===== src/rtl/demux_nbit_x4_dispatch_if.sv =====
// Handshake bundle between a tagged-word producer, the dispatch FIFO and the
// four per-channel consumers behind demux_nbit_x4.
interface demux_nbit_x4_dispatch_if #(
  parameter int BUS_WIDTH = 8,
  parameter int DEPTH     = 4
);
  localparam int CNT_W = $clog2(DEPTH) + 1;

  logic                 in_valid;
  logic                 in_ready;
  logic [BUS_WIDTH-1:0] in_data;
  logic [1:0]           in_dest;
  logic [1:0]           sel;
  logic [BUS_WIDTH-1:0] y;
  logic [3:0]           out_valid;
  logic [3:0]           out_ready;
  logic [CNT_W-1:0]     count;

  modport master (
    output in_valid, in_data, in_dest, out_ready,
    input  in_ready, sel, y, out_valid, count
  );

  modport slave (
    input  in_valid, in_data, in_dest, out_ready,
    output in_ready, sel, y, out_valid, count
  );
endinterface


===== src/rtl/demux_nbit_x4_dispatch.sv =====
// Tagged-word FIFO feeding demux_nbit_x4: presents the head entry as sel/y and
// pops it only when the addressed channel is ready (strict order, HOL blocking).
module demux_nbit_x4_dispatch #(
  parameter int BUS_WIDTH = 8,
  parameter int DEPTH     = 4
) (
  input  logic                      clk,
  input  logic                      reset_n,
  input  logic                      flush,
  demux_nbit_x4_dispatch_if.slave   bus
);
  localparam int PTR_W = $clog2(DEPTH);
  localparam int CNT_W = PTR_W + 1;
  localparam int ENT_W = BUS_WIDTH + 2;

  logic [ENT_W-1:0]     mem [DEPTH];
  logic [PTR_W-1:0]     wr_ptr;
  logic [PTR_W-1:0]     rd_ptr;
  logic [CNT_W-1:0]     cnt;

  logic                 not_empty;
  logic                 push;
  logic                 pop;
  logic [ENT_W-1:0]     head;
  logic [1:0]           head_dest;
  logic [BUS_WIDTH-1:0] head_data;

  assign not_empty = (cnt != '0);
  assign head      = mem[rd_ptr];
  assign head_dest = head[ENT_W-1 -: 2];
  assign head_data = head[BUS_WIDTH-1:0];

  // in_ready depends on registered occupancy only, so a full FIFO stays
  // closed during the cycle its head is popped.
  assign bus.in_ready = (cnt != CNT_W'(DEPTH));
  assign bus.count    = cnt;

  assign push = bus.in_valid && bus.in_ready;
  assign pop  = not_empty && bus.out_ready[head_dest];

  always_comb begin
    bus.sel       = 2'd0;
    bus.y         = '0;
    bus.out_valid = 4'b0000;
    if (not_empty) begin
      bus.sel       = head_dest;
      bus.y         = head_data;
      bus.out_valid = 4'b0001 << head_dest;
    end
  end

  always_ff @(posedge clk) begin
    if (!reset_n) begin
      wr_ptr <= '0;
      rd_ptr <= '0;
      cnt    <= '0;
    end else if (flush) begin
      wr_ptr <= '0;
      rd_ptr <= '0;
      cnt    <= '0;
    end else begin
      if (push) wr_ptr <= wr_ptr + PTR_W'(1);
      if (pop)  rd_ptr <= rd_ptr + PTR_W'(1);
      case ({push, pop})
        2'b10:   cnt <= cnt + CNT_W'(1);
        2'b01:   cnt <= cnt - CNT_W'(1);
        default: cnt <= cnt;
      endcase
    end
  end

  // Storage is not reset; an entry is only observable once cnt covers it.
  always_ff @(posedge clk) begin
    if (reset_n && !flush && push) begin
      mem[wr_ptr] <= {bus.in_dest, bus.in_data};
    end
  end
endmodule


===== src/flat_wrapper.sv =====
// flat-port wrapper written by rule: the top's interface ports become plain ports
module demux_nbit_x4_dispatch_flat 
#(
  parameter int BUS_WIDTH = 8,
  parameter int DEPTH     = 4
)
  (clk, reset_n, flush, bus_in_valid, bus_in_data, bus_in_dest, bus_out_ready, bus_in_ready, bus_sel, bus_y, bus_out_valid, bus_count);
  demux_nbit_x4_dispatch_if #(.BUS_WIDTH(BUS_WIDTH), .DEPTH(DEPTH)) bus_i ();
  input  logic clk;
  input  logic reset_n;
  input  logic flush;
  input wire logic [$bits(bus_i.in_valid)-1:0] bus_in_valid;
  input wire logic [$bits(bus_i.in_data)-1:0] bus_in_data;
  input wire logic [$bits(bus_i.in_dest)-1:0] bus_in_dest;
  input wire logic [$bits(bus_i.out_ready)-1:0] bus_out_ready;
  output wire logic [$bits(bus_i.in_ready)-1:0] bus_in_ready;
  output wire logic [$bits(bus_i.sel)-1:0] bus_sel;
  output wire logic [$bits(bus_i.y)-1:0] bus_y;
  output wire logic [$bits(bus_i.out_valid)-1:0] bus_out_valid;
  output wire logic [$bits(bus_i.count)-1:0] bus_count;
  assign bus_i.in_valid = bus_in_valid;
  assign bus_i.in_data = bus_in_data;
  assign bus_i.in_dest = bus_in_dest;
  assign bus_i.out_ready = bus_out_ready;
  assign bus_in_ready = bus_i.in_ready;
  assign bus_sel = bus_i.sel;
  assign bus_y = bus_i.y;
  assign bus_out_valid = bus_i.out_valid;
  assign bus_count = bus_i.count;
  demux_nbit_x4_dispatch #(.BUS_WIDTH(BUS_WIDTH), .DEPTH(DEPTH)) u_core (.clk(clk), .reset_n(reset_n), .flush(flush), .bus(bus_i));
endmodule

===== config.mk =====
export PLATFORM = asap7
export DESIGN_NAME = demux_nbit_x4_dispatch_flat
export DESIGN_NICKNAME = d
export VERILOG_FILES = /design/src/rtl/demux_nbit_x4_dispatch_if.sv /design/src/rtl/demux_nbit_x4_dispatch.sv /design/src/flat_wrapper.sv
export SDC_FILE = /design/constraint.sdc
export NUM_CORES = 1
export LEC_CHECK = 0
export ABC_AREA = 1
export BUFFER_PORTS_ARGS = -buffer_cell BUFx4_ASAP7_75t_R
export CORE_ASPECT_RATIO = 0.5
export CORE_MARGIN = 3
export CORE_UTILIZATION = 24
export CORNER = TC
export DETAILED_ROUTE_END_ITERATION = 8
export PLACE_DENSITY = 0.52
export SYNTH_ARGS = -nofsm -noshare
export SYNTH_HDL_FRONTEND = slang
export SYNTH_SLANG_ARGS = --single-unit
export TNS_END_PERCENT = 20

===== constraint.sdc =====
# times in ps, capacitances in fF
create_clock -name clk -period 500 [get_ports clk]
set_clock_uncertainty 5 [all_clocks]
set_input_delay 100 -clock clk [delete_from_list [all_inputs] [get_ports clk]]
set_output_delay 100 -clock clk [all_outputs]
set_load 2 [all_outputs]

# == Word level (Yosys, flattened, before mapping) ==
# Memory sizes are Yosys's and may differ from the RTL's. A register that Yosys moved wholly into a read port is not among the register bits.
# Cells that the tools add are included.
# classes
addsub,4
magnitude_cmp,1
n_eq_ne,3
n_shift,1
muxes,10
n_bitwise,1
reduce_logical,8
# ops
operator,n
$mux W8,1
$mux W2,3
$pmux W3 S2,1
$add A2 B1 Y2 const B,2
$logic_and A1 B1 Y1,4
$mux W4,1
$shl A1 B2 Y4 const A,1
$add A3 B1 Y3 const B,1
$lt A2 B3 Y1 const B,1
$mux W1,3
$ne A3 B3 Y1 const B,1
$reduce_bool A3 Y1,1
$sub A3 B1 Y3 const B,1
$bmux W1 S2,1
$eq A2 B1 Y1 const B,1
$eq A2 B2 Y1 const B,1
$reduce_bool A2 Y1,1
$reduce_or A2 Y1,1
$logic_not A1 Y1,1
$not A1 Y1,1
# word_totals
reg_bits,7
ramBits,40
in_bits,18
out_inout_bits,18
word_cells,32
mem_count,1
# memory_table
memory,depth,word_bits,rd,rd_clocked_by_memory_dff,write_ports,line_no,rtl
u_core.mem,4,10,1,1,1,demux_nbit_x4_dispatch.sv:16,logic [ENT_W-1:0] mem [DEPTH];

# == Depth between registers and ports, before layout ==
# Gate-level depths: netlist of run 1.
# depth
ltp_word,5
depth_mapped,12
ltp_nobuf,11

# == Worst setup path after synthesis of run 1 ==
# OpenSTA, ideal clock, no wires.
# synth_path
path_type,register -> output
start,"reg u_core.cnt[2], in the netlist u_core.bus.count[2]"
end,out bus_out_valid[0]
arrival_time_ps,209.4
t_required_ps,395.0
slack_ps,185.6
stages_incl_launch_ff,6
path_buffers,1
path_cell_list,DFFHQNx1 -> AND3x1 -> BUFx2 -> INVx1 -> NAND2x1 -> NOR2x1
# synth_via
elab_chain_cells,2
# synth_lines
element,line_no,rtl
"start, declared",demux_nbit_x4_dispatch.sv:19,logic [CNT_W-1:0] cnt;
"start signal, assigned",demux_nbit_x4_dispatch.sv:65,2'b10: cnt <= cnt + CNT_W'(1);
"start signal, assigned",demux_nbit_x4_dispatch.sv:66,2'b01: cnt <= cnt - CNT_W'(1);
"start signal, assigned",demux_nbit_x4_dispatch.sv:67,default: cnt <= cnt;
$reduce_bool A3 Y1,demux_nbit_x4_dispatch.sv:28,assign not_empty = (cnt != '0);
$mux W4,demux_nbit_x4_dispatch.sv:45,if (not_empty) begin
"end, declared",flat_wrapper.sv:19,output wire logic [$bits(bus_i.out_valid)-1:0] bus_out_valid;
# Every way passes these cells.

==> metrics.md, run 1 <==
| Metric | Value |
|---|---|
| Register area share after synthesis | 38.4% |
| Required @ worst endpoint | 395 ps |
| PD cells | 6970 nW/um^2 |
| Mapped Area | 37.2 sq um |
| CP Capture Type | primary output |
| Register bit count reported by yosys | 49 |
| Via density | 6.27 |
| Post-detailed-route count of antenna-violating nets | 0 |
| Vias | 2445 |
| Cell leakage power | 36.9 nW |
| P&R area growth vs syn | 12.3% |
| Routed length per instance | 1.96 microns |
| Antenna cells | 0 |
| CTS tree | built |
| Worst vdd ir | 1.25 mV |
| Tmin final | 435 ps |
| Final layout net count | 345 |
| Top cells by count, synth | AO21x1, NOR2x1, DFFHQNx1 |
| Total global-route track usage | 2.71% |
| Post-Syn Instances | 298 |
| Largest net degree at the start of global routing | 25 |
| Crit Path Max Fanout | 24 |
| Place WS | 126 ps |
| Clock sink count | 49 |
| Hold buffer count at cts | 0 |
| Unrepaired setup endpoints after global routing | false |
| Die Wd | 23.6 microns |
| Hold/Removal Path Class | register to register |
| Final setup vio count | 0 |
| Max-cap violations | 0 |
| Number of DRC markers in iteration 0 | 59 |
| Delay of the slowest cell on the worst path | 73 ps |
| FP Rows | 31 |
| Asr flop ratio synth | 0% |
| DP HPWL | 563 microns |
| Die ar. | 349 sq um |
| Critical path's slowest cell | DFFHQNx1 |
| Synth top area share | 38.4% |
| Syn Nets | 316 |
| Dominant cells by area after synthesis | DFFHQNx1, AO21x1, NOR2x1, AOI21x1, OAI21x1 |
| Number of buffers created by CTS | 5 |
| DR pass1 iterations | 2 |
| Max clock buf depth | 2 |
| DRC violations left | 0 |
| Initial Utilization | 25.3% |
| Worst-path cell chain | BUFx3 -> OAI21x1 -> NOR2x2 -> NOR2x1 -> INVx1 -> AND3x1 -> BUFx4 |
| Post-synth top flop | DFFHQNx1 |
| Clk slew on worst S/H paths | 28 ps |
| Setup TNS | 0 ps |
| Yosys warnings | 1 |
| Clock Latency Late Sink | 59 ps |
| Slew @ Worst Pin | 185 ps |
| Top-count cell post-synth | AO21x1 |
| Data arrival time of the worst path | 330 ps |
| Min-delay src | u_core.rd_ptr[1] |
| Final Hold Fails | 0 |
| Post-CTS sizing | 0 |
| Die Span Y | 14.8 microns |
| Post-synthesis cell type count | 23 |
| Worst Setup Start Kind | register |
| Synth area leader | DFFHQNx1 |
| Grt ovf | 0 |
| CTS root buf | BUFx4 |
| First-pass GRT wire length | 1.18 mm |
| WS Path Type | register to primary output |
| Vias in the first global route | 2325 |
| Total wire length | 764 microns |
| Status | finished clean |
| RePlAce Congestion | 0.508 |
| Final Cycle Share | 86.9% |
| Buffers on Ports | 35 |
| Core Region | 147 sq um |
| Setup bufs post-CTS | 0 |
| H-Tree Depth | 2 |
| I/O Pins | 36 |
| Setup ws final | 65.3 ps |
| Average instance area after synthesis | 0.125 sq um |
| Max Freq | 2300 MHz |
| Worst rel slew slack | 42.3% |
| Share of cells above drive strength 1 | 20.7% |
| Final Max Slew Viols | 0 |
==> sequential cells by signal, indices dropped and copies added, names as in the netlist, named ones only <==
register / cells
u_core.rd_ptr: 2
u_core.wr_ptr: 2
u_core.mem: 40
u_core.bus.count: 3
==> power by group <==
group / leakage, nW / internal [W] / total, W / switching (W)
logic: 25.1 / 0.0000397 / 0.0000768 / 0.0000371
clock network: 0.878 / 0.0000247 / 0.0000620 / 0.0000373
registers: 10.9 / 0.000141 / 0.000153 / 0.0000121
total: 36.9 / 0.000205 / 0.000291 / 0.0000865
==> worst paths after layout <==
check / endpoint / slack [ps] / depth (start not counted)
setup / recovery: bus_out_valid[2] / 65 / 7
hold / removal: register / 63 / 2
setup reg to reg: u_core.bus.count[0] / 148 / 11
hold reg to reg: register / 63 / 2
==> stage by stage <==
stage / cell area, sq um / util [%] / hold slack (ps) / power, W / cells
after floorplan: 37.2 / - / 59.2 / 0.000221 / 298
after global placement: 41.0 / 27.9 / 63.2 / 0.000235 / 382
after detailed placement: 41.0 / 27.9 / 62.3 / 0.000235 / 382
after CTS: 41.8 / 28.5 / 62.2 / 0.000294 / 390
after global routing: 41.8 / 28.5 / 60.9 / 0.000302 / 390
final: 41.8 / 28.5 / 63.4 / 0.000291 / 390
==> layout by cell type (no fill, tap or decap) <==
master | Yosys | routed
AND2x2 | 7 | 7
AND3x1 | 13 | 13
AO21x1 | 73 | 73
AOI21x1 | 20 | 20
BUFx2 | 7 | 1
BUFx3 | 5 | 4
BUFx4 | 0 | 40
BUFx4f | 0 | 1
DFFHQNx1 | 49 | 49
INVx1 | 21 | 21
INVx2 | 2 | 2
INVx3 | 1 | 2
INVx6 | 1 | 1
NAND2x1 | 9 | 9
NAND2x2 | 4 | 4
NAND3x1 | 1 | 1
NOR2x1 | 54 | 54
NOR2x2 | 3 | 3
OA21x2 | 2 | 2
OAI21x1 | 17 | 17
OR2x2 | 1 | 1
OR3x1 | 2 | 2
XOR2x1 | 1 | 1
==> layer usage <==
layer	vias up	global-route usage [%]	wire [microns]
M2	1288	5.54	312
M1	1035	-	-
M4	38	0.978	40
M6	0	0	0
M5	0	1.64	64
M3	84	5.12	346
M7	-	0	0
==> critical path: cells and delay by family (launching register included) <==
kind	cells	cell delay, ps
buffers and inverters	3	96
DFF	1	73
and+or+nand+nor	3	68
AOI/OAI and AO/OA	1	27
==> logic make-up after synthesis <==
| logic type | after synthesis | share of synthesized area [%] |
|---|---|---|
| flip-flops | 49 | 38.4 |
| buffers and inverters | 42 | 8.42 |
| XOR/XNOR | 1 | 0.470 |
| AO/OA/AOI/OAI | 112 | 29.3 |
| AND/OR/NAND/NOR | 94 | 23.4 |
==> layout make-up <==
class	count	area, sq um
fill	689	105
multi-input combinational	207	19.8
sequential	49	14.3
timing repair buffer	39	3.92
tap	62	1.81
inverter	25	1.22
clock buffer	7	0.700
clock inverter	1	0.0729
(Power assumes the default switching activity.)
==> inputs of run 2 (changes only) <==
--- a/config.mk
+++ b/config.mk
@@ -5,8 +5,8 @@
 export SDC_FILE = /design/constraint.sdc
 export NUM_CORES = 1
 export LEC_CHECK = 0
-export ABC_AREA = 1
 export BUFFER_PORTS_ARGS = -buffer_cell BUFx4_ASAP7_75t_R
+export CAP_MARGIN = 20
 export CORE_ASPECT_RATIO = 0.5
 export CORE_MARGIN = 3
 export CORE_UTILIZATION = 24
==> metrics.md, run 2 <==
| Metric | Value |
|---|---|
| Status | finished clean |
| Die ar. | 340 sq um |
| Tmin final | 426 ps |
| Antenna cells | 0 |
| Buffers on Ports | 35 |
| Slew @ Worst Pin | 196 ps |
| WS Path Type | register to primary output |
| DP HPWL | 549 microns |
| Post-Syn Instances | 286 |
| Average instance area after synthesis | 0.125 sq um |
| M2 WL | 312 microns |
| Most common cell after layout, fill and taps aside | NAND2x1 |
| Data arrival time of the worst path | 321 ps |
| Post-synth top flop | DFFHQNx1 |
| Dominant cells by area after synthesis | DFFHQNx1, NAND2x1, OA21x2, OA211x2, INVx1 |
| Finished Layout Cells | 378 |
| Clock Latency Late Sink | 58 ps |
| Logic pwr share | 26.3% |
| Worst vdd ir | 1.41 mV |
| Top cells by count, synth | NAND2x1, DFFHQNx1, OA21x2 |
| Fillers | 680 |
| Post-synthesis cell type count | 27 |
| Setup bufs post-CTS | 0 |
| Final Max Slew Viols | 0 |
| P&R area growth vs syn | 14.3% |
| Vias in the first global route | 2238 |
| Max Freq | 2350 MHz |
| Clk slew on worst S/H paths | 30 ps |
| Internal power | 0.000204 W |
| Sw power | 0.0000807 W |
| Crit Path Max Fanout | 14 |
| Core Region | 144 sq um |
| Final Hold Fails | 0 |
| Fraction of the mapped netlist area in simple logic gates | 25.4% |
| Clock power frac | 21.6% |
| Total global-route track usage | 2.66% |
| Design Area, Final | 40.9 sq um |
| H-Tree Depth | 2 |
| DRC violations left | 0 |
| Min-delay src | u_core.mem[3][2] |
| CTS root buf | BUFx4 |
| Wire length on M4 | 41 microns |
| Max-cap violations | 0 |
| Synth top area share | 39.9% |
| Grt ovf | 0 |
| Hold depth | 2 |
| Post-synthesis xor/xnor area fraction | 1.43% |
| Initial Utilization | 24.8% |
| Post-synthesis compound-gate area fraction | 25.8% |
| Cell leakage power | 38.8 nW |
| Number of DRC markers in iteration 0 | 28 |
| I/O Pins | 36 |
| First-pass GRT wire length | 1.15 mm |
| Share of cells above drive strength 1 | 39.6% |
| Register area | 14.3 sq um |
| Hold/Removal Path Class | register to register |
| PD cells | 6970 nW/um^2 |
| Largest net degree at the start of global routing | 25 |
| Unrepaired setup endpoints after global routing | false |
| Hold buffer count at cts | 0 |
| Multi-input gate area | 18.9 sq um |
| Register area share after synthesis | 39.9% |
| Largest register FFs | 40 |
| Most frequent cells in the layout | NAND2x1, DFFHQNx1, BUFx4 |
| Clock sink count | 49 |
| Biggest register | u_core.mem |
| Vias | 2356 |
| Via density | 6.23 |
| Final layout net count | 333 |
| Die Wd | 23.3 microns |
| Syn Nets | 304 |
| Post-DP Area | 40.1 sq um |
| RePlAce Congestion | 0.506 |
| CTS tree | built |
| Total wire length | 735 microns |
| Yosys warnings | 1 |
| Sw Ratio | 28.3% |
| DR pass1 iterations | 2 |
| Required @ worst endpoint | 395 ps |
| Mapped Area | 35.8 sq um |
| Routed length per instance | 1.94 microns |
| Setup TNS | 0 ps |
| Final setup vio count | 0 |
| Worst rel slew slack | 38.8% |
| Asr flop ratio synth | 0% |
| Worst reg-to-reg path cell count | 6 |
| M3 wire len | 336 microns |
| Placed Cells | 370 |
| Part of the power in registers | 52.1% |
| FP Rows | 31 |
| Adder-cell share of the synthesized area | 0% |
| Final Cycle Share | 85.3% |
| Synth area leader | DFFHQNx1 |
| Max clock buf depth | 2 |
| R2R Path Start | u_core.bus.count[0] |
| Die Span Y | 14.6 microns |
| CP Capture Type | primary output |
| Number of buffers created by CTS | 5 |
| Register bit count reported by yosys | 49 |
| Largest family of logic cells by synthesized area | compound AO/OA/AOI/OAI gates |
| Worst Setup Start Kind | register |
| Post-detailed-route count of antenna-violating nets | 0 |
| Top-count cell post-synth | NAND2x1 |
| Post-CTS sizing | 0 |
## run 2: cell count changes in the layout (fill, tap and decap cells not counted), sizes merged, moves of 20 or more
cell / previous run / this run
AO21: 73 / 14
AOI21: 20 / 0
NAND2: 13 / 55
NOR2: 57 / 14
OA21: 2 / 38
OA211: 0 / 22
## run 2: critical path, cell delays in order (launching register included)
cell	delay, ps
DFFHQNx1	82
BUFx3	46
OA211x2	44
NOR2x1	20
NOR2x1	18
AND2x2	23
BUFx4	27
## run 2: cell families after synthesis
kind of cell / Yosys count
simple gates: 101
compound gates: 86
flops: 49
buf+inv: 47
xor+xnor: 3
## run 2: area by class of cell
type	count	area share, %
well taps	62	4.42
clock inverters	2	0.428
repair buffers	38	9.38
clock buffers	6	1.43
inverters	31	3.32
multi-input cells	190	46.1
flip-flops and latches	49	34.9
## run 2: power groups by stage
| stage | Clock [W] | Sequential, W | Combinational, W |
|---|---|---|---|
| finish | 0.0000615 | 0.000148 | 0.0000750 |
| global route | 0.0000665 | 0.000150 | 0.0000795 |
| CTS | 0.0000631 | 0.000149 | 0.0000761 |
| detailed placement | 0 | 0.000154 | 0.0000757 |
| global placement | 0 | 0.000154 | 0.0000757 |
| floorplan | 0 | 0.000153 | 0.0000602 |
## run 2: routing by layer
layer,GRT usage (%),share of wire [%],vias to the layer above
M7,0,0,-
M6,0,0,0
M5,1.17,6.0,0
M4,1.06,5.6,33
M3,5.18,46,65
M2,5.57,42,1257
M1,-,-,1001
## run 2: worst paths after layout
| check | end | slack (ps) |
|---|---|---|
| worst max-delay path | bus_out_valid[1] | 74 |
| worst min-delay path | u_core.mem[3][2] | 60 |
| worst max register to register | u_core.mem[2][0] | 156 |
| worst min register to register | u_core.mem[3][2] | 60 |
## run 2: through the flow
stage / hold slack (ps) / util (%) / power (W) / setup WS (ps)
6_report: 59.8 / 28.4 / 0.000285 / 73.7
5_1_grt: 60.5 / 28.4 / 0.000296 / 61.3
4_1_cts: 60.1 / 28.4 / 0.000288 / 71.5
3_5_place_dp: 60.4 / 27.8 / 0.000229 / 130
3_3_place_gp: 60.7 / 27.8 / 0.000229 / 130
2_1_floorplan: 59.3 / - / 0.000213 / 185
==> inputs of run 3 (changes only) <==
--- a/config.mk
+++ b/config.mk
@@ -7,12 +7,14 @@
 export LEC_CHECK = 0
 export BUFFER_PORTS_ARGS = -buffer_cell BUFx4_ASAP7_75t_R
 export CAP_MARGIN = 20
+export CELL_PAD_IN_SITES_DETAIL_PLACEMENT = 0
+export CELL_PAD_IN_SITES_GLOBAL_PLACEMENT = 1
 export CORE_ASPECT_RATIO = 0.5
 export CORE_MARGIN = 3
-export CORE_UTILIZATION = 24
+export CORE_UTILIZATION = 49
 export CORNER = TC
 export DETAILED_ROUTE_END_ITERATION = 8
-export PLACE_DENSITY = 0.52
+export PLACE_DENSITY = 0.95
 export SYNTH_ARGS = -nofsm -noshare
 export SYNTH_HDL_FRONTEND = slang
 export SYNTH_SLANG_ARGS = --single-unit
==> metrics.md, run 3 (synthesized netlist as in run 2, its figures left out) <==
| Metric | Value |
|---|---|
| Status | finished clean |
| Routed length per instance | 1.92 microns |
| Total global-route track usage | 3.78% |
| FP Rows | 21 |
| Most common cell after layout, fill and taps aside | NAND2x1 |
| Max clock buf depth | 2 |
| Number of buffers created by CTS | 5 |
| Worst reg-to-reg path cell count | 7 |
| Post-CTS sizing | 0 |
| Cell leakage power | 39.3 nW |
| Min-delay src | u_core.mem[3][3] |
| Crit Path Max Fanout | 12 |
| Flop2flop setup slack | 109 ps |
| DP HPWL | 515 microns |
| Grt ovf | 0 |
| Final Cycle Share | 93.3% |
| PD cells | 7500 nW/um^2 |
| Setup bufs post-CTS | 0 |
| Biggest register | u_core.mem |
| Fillers | 352 |
| First-pass GRT wire length | 1.10 mm |
| Slew @ Worst Pin | 190 ps |
| Number of DRC markers in iteration 0 | 31 |
| Sw Ratio | 26.3% |
| Final Max Slew Viols | 0 |
| Max-cap violations | 0 |
| I/O Pins | 36 |
| Final setup vio count | 0 |
| RePlAce Congestion | 0.504 |
| Setup ws final | 33.4 ps |
| Share of cells above drive strength 1 | 39.4% |
| Die Span Y | 12.0 microns |
| WS Path Type | register to primary output |
| Core Region | 68.3 sq um |
| Clk slew on worst S/H paths | 29 ps |
| Worst rel slew slack | 40.8% |
| Largest net degree at the start of global routing | 21 |
| Hold Path End | u_core.mem[3][3] |
| Data arrival time of the worst path | 362 ps |
| Antenna cells | 0 |
| Clock sink count | 49 |
| Most frequent cells in the layout | NAND2x1, DFFHQNx1, BUFx4 |
| Total wire length | 686 microns |
| Max Freq | 2140 MHz |
| Hold depth | 2 |
| P&R area growth vs syn | 13.5% |
| Required @ worst endpoint | 395 ps |
| Sw power | 0.0000801 W |
| Part of the power in registers | 49.0% |
| Final Hold Fails | 0 |
| Worst Setup Start Kind | register |
| DR pass1 iterations | 2 |
| Multi-input gate area | 18.9 sq um |
| Vias | 2461 |
| Setup TNS | 0 ps |
| Logic pwr share | 24.6% |
| Clock power frac | 26.4% |
| DRC violations left | 0 |
| Initial Utilization | 52.4% |
| Hold/Removal Path Class | register to register |
| Worst vdd ir | 2.62 mV |
| Place WS | 104 ps |
| Buffers on Ports | 35 |
| Largest register FFs | 40 |
| Via density | 6.89 |
| Post-detailed-route count of antenna-violating nets | 0 |
| CP Capture Type | primary output |
| Die Wd | 18.1 microns |
| CTS tree | built |
| Internal power | 0.000224 W |
| Register area | 14.3 sq um |
| Vias in the first global route | 2296 |
| Final layout net count | 332 |
| Hold buffer count at cts | 0 |
| Clock Latency Late Sink | 58 ps |
| Final hold slack | 60.1 ps |
| Unrepaired setup endpoints after global routing | false |
| Tmin final | 467 ps |
| CTS root buf | BUFx4 |
| H-Tree Depth | 2 |
| Die ar. | 218 sq um |
## run 3: cell count changes in the layout (fill, tap and decap cells not counted), sizes merged
cell	before	now
INV	33	32
## run 3: stage by stage
| step | cells | power (W) | utilization (%) | area [sq um] |
|---|---|---|---|---|
| 2_1_floorplan | 286 | 0.000213 | - | 35.8 |
| 3_3_place_gp | 349 | 0.000228 | 57.8 | 39.5 |
| 3_5_place_dp | 349 | 0.000229 | 57.8 | 39.5 |
| 4_1_cts | 357 | 0.000306 | 59.5 | 40.6 |
| 5_1_grt | 357 | 0.000313 | 59.5 | 40.6 |
| 6_report | 357 | 0.000304 | 59.5 | 40.6 |
## run 3: worst max-delay path, cell delays in order, from the launching register on
cell and delay, ps:
DFFHQNx1 91, INVx1 57, OA211x2 66, NOR2x1 20
NOR2x1 18, AND2x2 23, BUFx4 26
## run 3: how the worst max path moves through the flow
stage / endpoint / slack, ps / startpoint
after global routing: bus_out_valid[1] / 21 / register
after detailed placement: bus_out_valid[1] / 104 / register
after floorplan: bus_y[1] / 185 / register
after global placement: bus_out_valid[3] / 112 / register
after CTS: bus_out_valid[1] / 36 / register
final: bus_out_valid[1] / 33 / register
## run 3: metal layers
layer / track usage (%) / routed length, microns / share of wire (%)
M7: 0 / 0 / 0
M3: 7.04 / 312 / 45
M5: 1.26 / 30 / 4.4
M6: 0 / 0 / 0
M4: 1.75 / 71 / 10
M2: 8.40 / 272 / 40
## run 3: power groups by stage
stage / clock [W] / combinational (W) / sequential, W
after global placement: 0 / 0.0000740 / 0.000154
after floorplan: 0 / 0.0000602 / 0.000153
after CTS: 0.0000812 / 0.0000753 / 0.000149
after global routing: 0.0000844 / 0.0000789 / 0.000150
final: 0.0000805 / 0.0000748 / 0.000149
after detailed placement: 0 / 0.0000749 / 0.000154
## run 3: cell type report
| type | count | area share, % |
|---|---|---|
| repair buffers | 37 | 9.23 |
| clock inverters | 1 | 0.180 |
| inverters | 31 | 3.34 |
| clock buffers | 7 | 2.62 |
| multi-input cells | 190 | 46.4 |
| well taps | 42 | 3.02 |
| flip-flops and latches | 49 | 35.2 |
